File: src/rtl/lsu_pkg.sv
// Shared types, constants and helpers for the load/store unit.
package lsu_pkg;

  typedef enum logic [1:0] {
    BYTE = 2'b00,
    HALF = 2'b01,
    WORD = 2'b10
  } size_t;

  typedef enum logic [1:0] {
    IDLE,
    REQ,
    WAIT,
    DONE
  } lsu_state_t;

  localparam int DEFAULT_TIMEOUT = 256;

  // The unused encoding 2'b11 behaves as a word access.
  function automatic size_t decode_size(input logic [1:0] raw);
    size_t result;
    result = (raw == 2'b11) ? WORD : size_t'(raw);
    return result;
  endfunction

  function automatic logic is_misaligned(input size_t size, input logic [1:0] offset);
    logic result;
    case (size)
      HALF:    result = offset[0];
      WORD:    result = |offset;
      default: result = 1'b0;
    endcase
    return result;
  endfunction

endpackage

File: src/rtl/lsu_lane.sv
// Little-endian lane steering: byte enables and replicated store data on the
// way out, lane selection and sign/zero extension on the way back.
module lsu_lane
  import lsu_pkg::*;
(
  input  size_t       size,
  input  logic        is_unsigned,
  input  logic [1:0]  offset,
  input  logic [31:0] wdata,
  input  logic [31:0] mem_rdata,
  output logic [3:0]  mem_be,
  output logic [31:0] mem_wdata,
  output logic [31:0] load_data
);

  logic [7:0]  load_byte;
  logic [15:0] load_half;

  assign load_byte = mem_rdata[{offset, 3'b000} +: 8];
  assign load_half = offset[1] ? mem_rdata[31:16] : mem_rdata[15:0];

  always_comb begin
    mem_be    = 4'b1111;
    mem_wdata = wdata;
    load_data = mem_rdata;
    case (size)
      BYTE: begin
        mem_be    = 4'b0001 << offset;
        mem_wdata = {4{wdata[7:0]}};
        load_data = {{24{load_byte[7] & ~is_unsigned}}, load_byte};
      end
      HALF: begin
        mem_be    = offset[1] ? 4'b1100 : 4'b0011;
        mem_wdata = {2{wdata[15:0]}};
        load_data = {{16{load_half[15] & ~is_unsigned}}, load_half};
      end
      default: ;
    endcase
  end

endmodule

File: src/rtl/load_store_unit.sv
// Multi-cycle memory stage: captures the datapath request, runs the
// request/grant/response handshake with a timeout, and stalls the core meanwhile.
module load_store_unit
  import lsu_pkg::*;
#(
  parameter int TIMEOUT = DEFAULT_TIMEOUT
) (
  input  logic        clk,
  input  logic        reset,
  input  logic        req_valid,
  input  logic        req_we,
  input  logic [1:0]  req_size,
  input  logic        req_unsigned,
  input  logic [31:0] addr,
  input  logic [31:0] wdata,
  output logic [31:0] rdata,
  output logic        stall,
  output logic        misalign,
  output logic        buserr,
  output logic        mem_req,
  output logic        mem_we,
  output logic [31:0] mem_addr,
  output logic [3:0]  mem_be,
  output logic [31:0] mem_wdata,
  input  logic        mem_gnt,
  input  logic        mem_rvalid,
  input  logic [31:0] mem_rdata
);

  localparam int            CW       = $clog2(TIMEOUT + 1);
  localparam logic [CW-1:0] CNT_LAST = CW'(TIMEOUT - 1);

  lsu_state_t    state_q, state_d;
  logic          we_q, we_d;
  size_t         size_q, size_d;
  logic          uns_q, uns_d;
  logic [31:0]   addr_q, addr_d;
  logic [31:0]   wdata_q, wdata_d;
  logic [31:0]   rdata_q, rdata_d;
  logic [CW-1:0] cnt_q, cnt_d;

  logic [3:0]  lane_be;
  logic [31:0] lane_wdata;
  logic [31:0] lane_rdata;
  logic        req_misaligned;
  logic        access_done;
  logic        timeout_hit;

  lsu_lane u_lane (
    .size        (size_q),
    .is_unsigned (uns_q),
    .offset      (addr_q[1:0]),
    .wdata       (wdata_q),
    .mem_rdata   (mem_rdata),
    .mem_be      (lane_be),
    .mem_wdata   (lane_wdata),
    .load_data   (lane_rdata)
  );

  assign req_misaligned = is_misaligned(decode_size(req_size), addr[1:0]);

  // A response arriving in the last allowed cycle still completes the access.
  assign access_done = (state_q == REQ && mem_gnt && (we_q || mem_rvalid)) ||
                       (state_q == WAIT && mem_rvalid);
  assign timeout_hit = (state_q == REQ || state_q == WAIT) &&
                       (cnt_q == CNT_LAST) && !access_done;

  always_ff @(posedge clk or negedge reset) begin
    if (!reset) begin
      state_q <= IDLE;
      we_q    <= 1'b0;
      size_q  <= BYTE;
      uns_q   <= 1'b0;
      addr_q  <= '0;
      wdata_q <= '0;
      rdata_q <= '0;
      cnt_q   <= '0;
    end else begin
      state_q <= state_d;
      we_q    <= we_d;
      size_q  <= size_d;
      uns_q   <= uns_d;
      addr_q  <= addr_d;
      wdata_q <= wdata_d;
      rdata_q <= rdata_d;
      cnt_q   <= cnt_d;
    end
  end

  always_comb begin
    state_d = state_q;
    we_d    = we_q;
    size_d  = size_q;
    uns_d   = uns_q;
    addr_d  = addr_q;
    wdata_d = wdata_q;
    rdata_d = rdata_q;
    cnt_d   = '0;
    case (state_q)
      IDLE: begin
        if (req_valid && !req_misaligned) begin
          we_d    = req_we;
          size_d  = decode_size(req_size);
          uns_d   = req_unsigned;
          addr_d  = addr;
          wdata_d = wdata;
          state_d = REQ;
        end
      end
      REQ: begin
        cnt_d = cnt_q + 1'b1;
        if (access_done) begin
          if (!we_q) rdata_d = lane_rdata;
          state_d = DONE;
        end else if (timeout_hit) begin
          rdata_d = '0;
          state_d = DONE;
        end else if (mem_gnt) begin
          state_d = WAIT;
        end
      end
      WAIT: begin
        cnt_d = cnt_q + 1'b1;
        if (access_done) begin
          rdata_d = lane_rdata;
          state_d = DONE;
        end else if (timeout_hit) begin
          rdata_d = '0;
          state_d = DONE;
        end
      end
      DONE: state_d = IDLE;
      default: state_d = IDLE;
    endcase
  end

  always_comb begin
    stall     = req_valid && !req_misaligned && (state_q != DONE);
    misalign  = req_valid && req_misaligned && (state_q == IDLE);
    buserr    = timeout_hit;
    mem_req   = (state_q == REQ);
    mem_we    = (state_q == REQ) && we_q;
    mem_be    = (state_q == REQ) ? lane_be : 4'b0000;
    mem_addr  = {addr_q[31:2], 2'b00};
    mem_wdata = lane_wdata;
    rdata     = rdata_q;
  end

endmodule
File: config.mk
export PLATFORM = ihp-sg13g2
export DESIGN_NAME = load_store_unit
export DESIGN_NICKNAME = d
export VERILOG_FILES = /design/src/rtl/lsu_pkg.sv /design/src/rtl/lsu_lane.sv /design/src/rtl/load_store_unit.sv
export SDC_FILE = /design/constraint.sdc
export NUM_CORES = 1
export LEC_CHECK = 0
export BUFFER_PORTS_ARGS = -buffer_cell sg13g2_buf_2
export CAP_MARGIN = 20
export CORE_ASPECT_RATIO = 0.6
export CORE_MARGIN = 22
export CORE_UTILIZATION = 30
export DETAILED_ROUTE_END_ITERATION = 12
export PLACE_DENSITY_LB_ADDON = 0.1
export SLEW_MARGIN = 20
export SYNTH_ARGS = -nofsm -noshare
export SYNTH_HDL_FRONTEND = slang
export SYNTH_SLANG_ARGS = --single-unit
File: constraint.sdc
create_clock -name clk -period 3 [get_ports clk]
set_input_delay 0.15 -clock clk [delete_from_list [all_inputs] [get_ports clk]]
set_output_delay 0.15 -clock clk [all_outputs]
set_load 0.01 [all_outputs]
* Word level (Yosys, flattened, before mapping)
Cells that the tools add are included.
** Storage, ports and cells
- Register bits after elaboration :: 111
- Output and inout port bits :: 105
** Cells by class
- Add/sub/neg operators :: 1
- Equality and inequality tests :: 13
- Shifts and indexed selects :: 2
- Mux-type cells :: 21
- Bitwise gates (word level) :: 3
- Reductions and logical operators :: 23
** Operators by type and width (number)
- $pmux W32 S2 :: 3
- $mux W32 :: 4
- $shiftx A32 B6 Y8 :: 1
- $mux W16 :: 1
- $mux W2 :: 7
- $logic_and A1 B1 Y1 :: 10
- $add A9 B1 Y9 const B :: 1
- $eq A9 B8 Y1 const B :: 1
- $mux W9 :: 1
- $eq A2 B2 Y1 const B :: 4
- $mux W4 :: 2
- $pmux W2 S4 :: 1
- $pmux W4 S2 :: 1
- $eq A2 B1 Y1 const B :: 3
- $ne A3 B3 Y1 const B :: 2
- $logic_not A2 Y1 :: 2
- $ne A2 B2 Y1 const B :: 2
- $ne A4 B2 Y1 const B :: 1
- $reduce_and A2 Y1 :: 2
- $reduce_or A2 Y1 :: 2
- $shl A1 B2 Y4 const A :: 1
- $logic_or A1 B1 Y1 :: 3
- $reduce_and A3 Y1 :: 1
- $and A1 B1 Y1 :: 2
- other kinds (4) :: 5

* Longest topological paths before layout
Gate-level depths: netlist (run 1).
- Depth after elaboration :: 9
- Gate-level depth with buffers :: 8
- Mapped depth without buffers :: 6

* Modules after synthesis
From an unflattened synthesis (run 1), not the netlist that was laid out.
** Unflattened totals
- Cell total of the unflattened synthesis :: 585
- Area, all modules :: 10602.7 µm²
** By module, submodules not included
- load_store_unit :: times used 1, cells each 394, area an instance 8727.2 µm², sequential area each 5437.8 µm²
- lsu_lane :: times used 1, cells each 191, area an instance 1875.5 µm², sequential area each 0.0 µm²

* Least setup slack after synthesis (run 1)
OpenSTA, ideal clock, no wires.
- Path type :: reg2reg
- From :: reg cnt_q[0]
- To :: reg rdata_q[7] (netlist: rdata[7])
- Setup time :: 0.119 ns
- Data arrival time :: 1.080 ns
- Required time :: 2.881 ns
- Path slack :: 1.801 ns
- Cell stages (with the launch flop) :: 8
- Buffers on the path :: 2
- Clock period less this slack :: 1.199 ns
- Path through :: dfrbpq_1 -> and4_1 -> buf_2 -> nand4_1 -> nor4_2 -> nor2b_1 -> buf_4 -> a21o_1
** On the way
- Word-level cells in the longest chain between the ends :: 6
- Elaborated cells between the ends (all ways) :: 7
** RTL lines
- from (decl) :: line load_store_unit.sv:40 : logic [CW-1:0] cnt_q, cnt_d;
- from (signal assigned) :: line load_store_unit.sv:86 : cnt_q <= cnt_d;
- $eq A9 B8 Y1 * :: line load_store_unit.sv:66 : (cnt_q == CNT_LAST) && !access_done;
- $logic_and A1 B1 Y1 * :: line load_store_unit.sv:65 : assign timeout_hit = (state_q == REQ || state_q == WAIT) &&
- $logic_and A1 B1 Y1 * :: line load_store_unit.sv:66
- net buserr :: line load_store_unit.sv:19 : output logic buserr,
- $mux W32 *
- $mux W32 (on tied branches)
- $pmux W32 S2 *
- to (signal assigned) :: line load_store_unit.sv:85 : rdata_q <= rdata_d;
- to (decl) :: line load_store_unit.sv:39 : logic [31:0] rdata_q, rdata_d;
The timed path passes the listed nets; every way through them passes the cells marked *.
A chain may end at the register's enable or synchronous reset.

* Final worst setup path (run 1)
- From :: reg size_q[1]
- To :: out mem_wdata[23]
** On the way
- Word-level cells in the longest chain between the ends :: 2
- Elaborated cells between the ends (all ways) :: 3
** RTL lines
- from (decl) :: line load_store_unit.sv:35 : size_t size_q, size_d;
- from (signal assigned) :: line load_store_unit.sv:81 : size_q <= size_d;
- $eq A2 B1 Y1 or $logic_not A2 Y1 (tied branches) :: line lsu_lane.sv:26 : case (size)
- $pmux W32 S2 * :: line lsu_lane.sv:26
- to (decl) :: line load_store_unit.sv:24 : output logic [31:0] mem_wdata,
Every way passes the cells marked *; elsewhere a longest branch is shown, timed or not.

==> key figures, run 1 <==
Run status
  • Status: finished with violations
  • Violated checks: fanout limit

Global route
  • Total global-route track usage: 6.84%
  • First-pass GRT wire length: 38,800 um
  • Largest net degree at the start of global routing: 17
  • Vias in the first global route: 4,966
  • Total gr overflow: 0
  • Initial antenna violation count: 0

Floorplan
  • Die W: between 200 and 300 um
  • Chip height: about 190 um
  • Core area: about 33,000 um2
  • Number of core rows: 37
  • Die area: 51,800 um2
  • Number of tapcells: 0
  • I/O pin count: 210
  • Initial Util: 30.4%

Hold path
  • Hold crit path type: primary input to register
  • Hold Path Origin: addr[13]

Worst setup path
  • Critical Path Most Common Cell: buf_1
  • Max incr delay on CP: between 0.2 and 0.3 ns
  • Worst R2R Start: cnt_q[0]$_DFF_PN0_
  • Startpoint types: register
  • Setup CP Type: register to output port
  • Worst-path cell chain: buf_1, buf_1, buf_1, mux2_1, buf_2
  • CP Data Required Time: 2.85 ns
  • CP endpoint kind: output port
  • CP arrival: 1.52 ns
  • Cell with the largest stage delay on the worst path: buf_1
  • Worst Setup SP: size_q[1]$_DFFE_PN0P_
  • Worst-path fanout max: 8

Layout
  • Ant diodes: 0
  • Nets: ~850
  • Share of layout cells above drive strength 1: between 30 and 40%
  • Post-route insts no fill: roughly 750
  • Area Overhead vs Synth: 27.9%
  • Fin area: approximately 13,000 um2

Synth
  • Post-synth top flop: dfrbpq_1
  • Seq/Total Area, Yosys: between 50% and 60%
  • Synth Warn #: 1
  • Cell Area, Synth: 9990 um2
  • Synth cell types: 33
  • Avg Cell Area, Syn: roughly 19 um2
  • Share of the synthesized area in the top cell type: a little over half
  • Mapped Cells: a little over 500
  • Post-synthesis register bit count: between 100 and 150
  • Area contributors post-synth: dfrbpq_1 (54%), mux2_1 (15%), buf_1 (4.7%)
  • Yosys top cell by area: dfrbpq_1

STA
  • Min Hold Slack: 0.0426 ns
  • Final Setup Violations: 0
  • Final WS setup: ~1.3 ns
  • Fmax: ~0.60 GHz
  • Slew HR: between 80% and 90%
  • Setup Skew: about 0.01 ns
  • Pins over their fanout limit: 1
  • Final Slew Violations: 0
  • Fin crit period: between 1.5 and 2 ns
  • Worst slew pin tran: ~0.37 ns
  • Crit share post-route: 55.7%
  • RSZ-0062 raised after global routing: false
  • Fin Setup TNS: 0 ns
  • Hold Violations, Final: 0

Placed design
  • Routability cong.: approximately 0.54
  • Placed Instances: slightly above 700
  • Post-DP HPWL: between 20,000 and 25,000 um
  • Setup WS pre-CTS: 1.35 ns
  • Buffers on Ports: between 200 and 250
  • Dpl cell area: ~12,000 um2

Job
  • Max-cap violations: 0

Routing
  • Routed Metal2 length: about 14,000 um
  • Vias: 4,465
  • Drt initial violations: between 200 and 250
  • DR DRC count: 0
  • DRT Wirelength: 27,000 um
  • WL Metal3: about 13,000 um
  • Post-DRT Antenna Nets: 0
  • Metal4 WL post-DR: between 90 and 100 um
  • Vias per Instance: between 5 and 6
  • DR pass1 iterations: 4
  • Routed WL per cell: ~36 um

Clocking
  • CTS clk-pin slew, worst paths: about 0.03 ns
  • Cts bufs inserted: 17
  • CTS Sinks: around 110
  • H-tree level count: 4
  • CTS tree: built
  • Maximum root-to-sink buffer count: 2
  • Resized cells post-CTS: 0
  • Setup Buffers After CTS: 0
  • Worst skew pair latency: 0.30 ns
  • Root Driver: buf_8

Power
  • Maximum vdd drop: roughly 6.7 mV
  • Cell leakage power: 1350 nW
  • PD cells: around 520 nW/um2
-- synthesized netlist by cell type, drive strengths merged (2+ instances only) --
library cell	count
dfrbpq	111
mux2	83
buf	78
a21oi	44
o21ai	39
nand3	25
nor2	23
nand2	18
a21o	16
and2	12
nor2b	11
a22oi	10
a221oi	8
inv	8
nand2b	6
xor2	5
nand3b	3
nand4	3
xnor2	3
nor4	2
-- routing by layer --
layer | global-route usage (%) | vias up | part of all wire (%)
Metal4 | 0.0170 | 2 | 0.37
Metal1 | - | 2320 | -
Metal5 | 0 | - | 0.037
Metal3 | 12.0 | 36 | 47
Metal2 | 15.8 | 2107 | 52
-- worst paths after layout --
path | end | slack [ns] | cells after the start
setup reg to reg | rdata[6]$_DFFE_PN0P_ | 1.44 | 7
hold reg to reg | rdata[1]$_DFFE_PN0P_ | 0.30 | 2
hold / removal | addr_q[13]$_DFFE_PN0P_ | 0.04 | 2
min in group asynchronous | rdata[1]$_DFFE_PN0P_ | 0.09 | 1
setup / recovery | mem_wdata[23] | 1.33 | 5
max in group asynchronous | wdata_q[28]$_DFFE_PN0P_ | 2.01 | 5
-- kinds of logic (layout without fill, tap and decap cells) --
group / Yosys count / in the layout / synth area share, %
multiplexers: 84 / 84 / 15.5
AO/OA/AOI/OAI: 117 / 117 / 11.8
AND/OR/NAND/NOR: 108 / 108 / 9.70
XOR/XNOR: 8 / 8 / 1.16
flip-flops: 111 / 111 / 54.5
buffers and inverters: 86 / 317 / 7.32
other: 1 / 2 / 0.0727
-- report_power, final --
part           internal (mW)  switching [mW]
combinational           1.09            1.12
clock                  0.799           0.423
sequential              2.91           0.294
-- worst max-delay path: cells and delay by family, from the launching register on --
kind	cells	cell delay, ns
buffers and inverters	4	0.77
flip-flops	1	0.26
multiplexers	1	0.21
-- through the flow --
stage	util, %	power, mW
3_5_place_dp	35.3	5.46
4_1_cts	38.0	6.72
6_report	38.8	6.64
3_3_place_gp	35.3	5.46
2_1_floorplan	-	4.55
5_1_grt	38.8	7.03
-- timing repair --
| item | 4_1_cts | 5_1_grt |
|---|---|---|
| endpoints found under the hold margin | 8 | 17 |
| endpoints found under the setup margin | 0 | 0 |
| hold buffers | 8 | 17 |
-- placed cells by master, fill, tap and decap left out, drive strengths merged, types with 2 or more instances in the layout --
cell and count:
buf 283, dfrbpq 111, mux2 83, a21oi 44
o21ai 39, nand3 25, dlygate4sd3 25, nor2 23
nand2 18, a21o 16, and2 12, nor2b 11
a22oi 10, inv 9, a221oi 8, nand2b 6
xor2 5, nand4 3, xnor2 3, nand3b 3
nor4 2, tielo 2
-- cell type report --
type                            count  area (um2)
Tie cell                            2        14.5
Inverter                            8        43.5
Clock inverter                      1        5.44
Sequential cell                   111        5440
Clock buffer                       17         749
Multi-Input combinational cell    317        3810
Fill cell                        2036       20100
Timing Repair Buffer              291        2720
-- registers in the layout, summed over array words and instances, names as in the netlist --
signal,count
addr_q,32
rdata,32
wdata_q,32
cnt_q,9
size_q,2
state_q,2
uns_q,1
we_q,1
Power figures use the tool's default switching activity.
==> run 2, diff against run 1 <==
clock period = 1.7 ns   (was 3 ns; I/O delays follow)
==> run 2 against run 1 <==
The flow still finishes with violations (fanout limit). Die area unchanged. Worst setup slack worse by 1.1 ns. Sequential share of layout area down 2.7 points. Wire length up 2.8%. First-iteration DRC count down 21%. Final cell count up 7.6%. Critical path depth up 3. Sequential power up 77%. Critical path type is now primary input to register. Critical endpoint is now wdata_q[20]$_DFFE_PN0P_. Largest power group unchanged.
==> key figures, run 2 (synthesis gave the netlist of run 1 again) <==
STA
  • Fin crit period: about 1.5 ns
  • RSZ-0062 raised after global routing: false
  • Crit share post-route: about nine tenths
  • Pins over their fanout limit: 1
  • Final Slew Violations: 0
  • Setup Skew: 0.00540 ns
  • Final WS setup: 0.187 ns
  • Slew HR: about 80%
  • Worst slew pin tran: between 0.4 and 0.5 ns
  • Final Setup Violations: 0
  • Hold Violations, Final: 0
  • Fmax: 0.661 GHz
  • Fin Setup TNS: 0 ns

Clocking
  • Worst skew pair latency: ~0.29 ns
  • Setup Buffers After CTS: 0
  • Root Driver: buf_8
  • Maximum root-to-sink buffer count: 2
  • CTS Sinks: around 110
  • CTS clk-pin slew, worst paths: ~0.030 ns
  • CTS tree: built
  • H-tree level count: 4
  • Cts bufs inserted: 17

Routing
  • Vias: approximately 4.7k
  • Vias per Instance: just under 6
  • Routed WL per cell: 34.5 um
  • DRT Wirelength: roughly 28,000 um
  • Post-DRT Antenna Nets: 0
  • Drt initial violations: between 150 and 200
  • DR DRC count: 0
  • DR pass1 iterations: 4

Worst setup path
  • Worst-path fanout max: 8
  • Max incr delay on CP: approximately 0.38 ns
  • Startpoint types: primary input
  • Setup CP Type: primary input to register
  • Cell with the largest stage delay on the worst path: dlygate4sd3_1
  • CP arrival: about 1.7 ns
  • CP endpoint kind: register
  • CP Data Required Time: between 1.5 and 2 ns
  • Worst-path cell chain: dlygate4sd3_1, buf_2, or2_1, a22oi_1, nand2_1, buf_4, buf_1, mux2_1

Layout
  • Area Overhead vs Synth: 36.6%
  • Fill count: 1,994
  • Ant diodes: 0
  • Footprint of the multi-input gates: approximately 3800 um2
  • Most common cell after layout, fill and taps aside: buf_2
  • Most frequent cells in the layout: buf_2 (218), dfrbpq_1 (111), mux2_1 (83), dlygate4sd3_1 (68), buf_1 (57)
  • Sequential cell area: 5440 um2
  • Final Util: 41.5%
  • Fin area: about 14,000 um2
  • Nets: between 900 and 1k
  • Share of layout cells above drive strength 1: between 30% and 40%

Power
  • Switching Fraction: ~28%
  • NetSw: between 3 and 4 mW
  • Gate power share: about a third
  • PD cells: about 870 nW/um2
  • Flop pwr share: between 40% and 50%
  • Cell Int Power: 8.58 mW
  • Cell leakage power: between 1000 and 1500 nW
  • Maximum vdd drop: slightly below 7 mV
  • Pwr Total: between 10 and 15 mW
  • Clk pwr share: between 15 and 20%

Global route
  • First-pass GRT wire length: a little over 40,000 um
  • Vias in the first global route: ~5.3k
  • Initial antenna violation count: 0
  • Total gr overflow: 0
  • Total global-route track usage: slightly above 7%
  • Largest net degree at the start of global routing: 17

Floorplan
  • Core area: 32,900 um2
  • Number of tapcells: 0
  • Number of core rows: 37
  • Initial Util: between 30% and 40%
  • Chip height: around 190 um
  • Die W: around 280 um
  • I/O pin count: 210
  • Die area: 51,800 um2

Run status
  • Violated checks: fanout limit
  • Status: finished with violations

Placed design
  • Post-DP HPWL: between 20,000 and 25,000 um
  • Routability cong.: ~0.54
  • Buffers on Ports: just over 200
  • Dpl cell area: roughly 12,000 um2
  • Setup WS pre-CTS: 0.214 ns

Hold path
  • Hold crit path type: primary input to register

Job
  • Max-cap violations: 0
## run 2: changes by cell type in the layout (fill, tap and decap cells not counted)
cell           before  now
buf_1              58   57
buf_2             208  218
buf_4               0    4
buf_8               1    2
dlygate4sd3_1      25   68
## run 2: routing by layer
layer | vias up | global-route usage, % | wire, um
Metal1 | 2432 | - | -
Metal2 | 2190 | 16.8 | 14600
Metal3 | 59 | 12.1 | 12900
Metal4 | 0 | 0.00852 | 224
Metal5 | - | 0 | 0
## run 2: path summary, 6_finish.rpt
kind                       slack [ns]                  from  cells after the start                       to
max                              0.19               addr[0]                      8  wdata_q[20]$_DFFE_PN0P_
min                              0.02         mem_rdata[19]                      3    rdata[19]$_DFFE_PN0P_
max reg2reg                      0.30    cnt_q[0]$_DFF_PN0_                      6    rdata[20]$_DFFE_PN0P_
min reg2reg                      0.29  rdata[0]$_DFFE_PN0P_                      2     rdata[0]$_DFFE_PN0P_
max in group asynchronous        1.12                 reset                      3   wdata_q[7]$_DFFE_PN0P_
min in group asynchronous        0.18                 reset                      2         we_q$_DFFE_PN0P_
## run 2: worst max-delay path: cells and delay by family
kind,cells,cell delay [ns]
mux,1,0.16
compound gates,1,0.18
buf+inv,4,0.80
simple gates,2,0.46
## run 2: timing repair
item,in CTS,in global routing
gates resized for setup,0,1
hold endpoints to repair,68,0
hold buffers,68,0
endpoints found under the setup margin,0,5
## run 2: layout make-up
type | count | area share (%)
Sequential cell | 111 | 39.9
Multi-Input combinational cell | 317 | 27.9
Timing Repair Buffer | 348 | 26.3
Clock buffer | 17 | 5.49
Inverter | 8 | 0.319
Tie cell | 2 | 0.106
Clock inverter | 1 | 0.0399
## run 2: power groups by stage
stage	logic, mW	registers [mW]	clock network (mW)
after global placement	4.02	5.70	0
after floorplan	2.51	5.53	0
after global routing	4.47	5.79	2.31
after detailed placement	4.02	5.70	0
final	4.06	5.66	2.18
after CTS	4.12	5.69	2.23
## run 2: per-stage QoR
step,instances,hold slack [ns]
floorplan,516,0.182
global placement,718,0.277
detailed placement,718,0.279
CTS,804,0.00739
global route,804,0.00915
finish,804,0.0234
==> run 3, diff against run 2 <==
CORE_UTILIZATION = 51   (was 30)
==> run 3 against run 2 <==
Via count rose by 3.1%. Sequential cell count did not move. Global-route usage rose by 3.0 points. Critical path depth fell by 3. Sequential power barely moved. Wire length fell by 5.4%. The run still ends with fanout limit unresolved. Non-clock buffer count fell by 6. Utilization rose by 29 points. Clock power fell by 2%.
==> key figures, run 3 (synthesis gave the netlist of run 1 again) <==
STA
  • Crit share post-route: 93.2%
  • Worst slew pin tran: around 0.35 ns
  • Fin Setup TNS: 0 ns
  • Final Setup Violations: 0
  • Fmax: 0.631 GHz
  • Setup Skew: ~0.0063 ns
  • Pins over their fanout limit: 1
  • Final WS setup: between 0.1 and 0.15 ns
  • Fin crit period: about 1.6 ns
  • RSZ-0062 raised after global routing: false
  • Final Slew Violations: 0
  • Min Hold Slack: about 0.024 ns
  • Hold Violations, Final: 0
  • Slew HR: a little under nine tenths

Placed design
  • Setup WS pre-CTS: 0.304 ns
  • Placed Instances: 711
  • Buffers on Ports: 207
  • Post-DP HPWL: 20,400 um
  • Dpl cell area: roughly 12,000 um2
  • Routability cong.: ~0.58

Worst setup path
  • Worst Reg-to-Reg Cells: 5
  • Critical Path Most Common Cell: buf_1
  • Flop-to-flop setup slack: 0.23 ns
  • Instance count on the critical path: 5
  • CP arrival: roughly 1.5 ns
  • Worst-path cell chain: buf_1, nor2_1, buf_1, mux2_1, buf_2
  • Startpoint types: register
  • CP top delay family: buffers and inverters
  • CP bufs+invs: 3
  • Max incr delay on CP: a little under 0.3 ns
  • CP Data Required Time: between 1.5 and 2 ns
  • Setup CP Type: register to output port
  • Worst-path fanout max: 8
  • Cell with the largest stage delay on the worst path: buf_1
  • CP endpoint kind: output port

Routing
  • Post-DRT Antenna Nets: 0
  • Metal4 WL post-DR: between 300 and 400 um
  • DR DRC count: 0
  • Routed WL per cell: around 33 um
  • WL Metal3: 12,300 um
  • Drt initial violations: approximately 240
  • Max Used Layer: Metal4
  • Routed Metal2 length: roughly 14,000 um
  • DR pass1 iterations: 4
  • DRT Wirelength: around 26,000 um
  • Vias: about 4.8k
  • Vias per Instance: around 6.0

Layout
  • Ant diodes: 0
  • Fill count: around 830
  • Share of layout cells above drive strength 1: slightly below 30%
  • Final Util: around 71%
  • Post-route insts no fill: around 800
  • Sequential cell area: about 5400 um2
  • Most frequent cells in the layout: buf_2 (212), dfrbpq_1 (111), mux2_1 (83), dlygate4sd3_1 (69), buf_1 (61)
  • Most common cell after layout, fill and taps aside: buf_2
  • Fin area: 13,600 um2
  • Area Overhead vs Synth: 35.7%
  • Footprint of the multi-input gates: 3810 um2
  • Nets: between 900 and 1k

Floorplan
  • I/O pin count: 210
  • Die area: about 34,000 um2
  • Die W: 225 um
  • Number of tapcells: 0
  • Number of core rows: 28
  • Initial Util: 52.3%
  • Chip height: 152 um
  • Core area: 19,100 um2

Global route
  • Vias in the first global route: ~5.3k
  • Total gr overflow: 0
  • Total global-route track usage: ~10%
  • Initial antenna violation count: 0
  • Largest net degree at the start of global routing: 17
  • First-pass GRT wire length: slightly below 40,000 um

Hold path
  • Worst hold path depth: 3
  • Hold crit path type: primary input to register

Power
  • Cell leakage power: 472 nW
  • PD cells: about 870 nW/um2
  • Pwr Total: roughly 12 mW
  • Maximum vdd drop: ~11 mV

Clocking
  • CTS tree: built
  • Worst skew pair latency: around 0.3 ns
  • Maximum root-to-sink buffer count: 2
  • Cts bufs inserted: 17
  • Root Driver: buf_8
  • CTS clk-pin slew, worst paths: ~0.03 ns
  • H-tree level count: 4
  • Resized cells post-CTS: 0
  • CTS Sinks: ~110

Run status
  • Status: finished with violations
  • Violated checks: fanout limit

Job
  • Max-cap violations: 0
[run 3: changes by cell type in the layout (fill, tap and decap cells not counted)]
cell / change
buf_1: +4
dlygate4sd3_1: +1
buf_4: -4
buf_8: -1
buf_2: -6
[run 3: power by group]
part / switching, mW / internal (mW)
registers: 0.516 / 5.13
logic: 2.01 / 1.99
clock network: 0.731 / 1.41
[run 3: path summary, 6_finish.rpt]
kind | startpoint | endpoint
setup / recovery | size_q[1]$_DFFE_PN0P_ | mem_wdata[15]
hold / removal | mem_rdata[16] | rdata[16]$_DFFE_PN0P_
setup reg to reg | addr_q[1]$_DFFE_PN0P_ | rdata[3]$_DFFE_PN0P_
hold reg to reg | rdata[30]$_DFFE_PN0P_ | rdata[30]$_DFFE_PN0P_
max in group asynchronous | reset | addr_q[5]$_DFFE_PN0P_
min in group asynchronous | reset | rdata[3]$_DFFE_PN0P_
[run 3: what timing repair did]
item | CTS | global route
setup buffers | 0 | 0
endpoints found under the hold margin | 68 | 0
hold buffers | 69 | 0
[run 3: worst reg2reg max path: cells and delay by family, from the launching register on]
| kind | cells | stage delay (ns) |
|---|---|---|
| AOI/OAI and AO/OA | 2 | 0.27 |
| buffers and inverters | 1 | 0.19 |
| DFF | 1 | 0.26 |
| and+or+nand+nor | 2 | 0.61 |
[run 3: final cells by class]
cell class | count | area share [%]
clock buffers | 17 | 5.53
clock inverters | 1 | 0.0402
inverters | 8 | 0.321
multi-input cells | 317 | 28.1
flip-flops and latches | 111 | 40.1
tie cells | 2 | 0.107
repair buffers | 342 | 25.8
[run 3: per-layer routing]
metal,up-vias,GRT usage [%]
Metal1,2422,-
Metal2,2309,24.3
Metal3,94,17.0
Metal4,0,0
Metal5,-,0
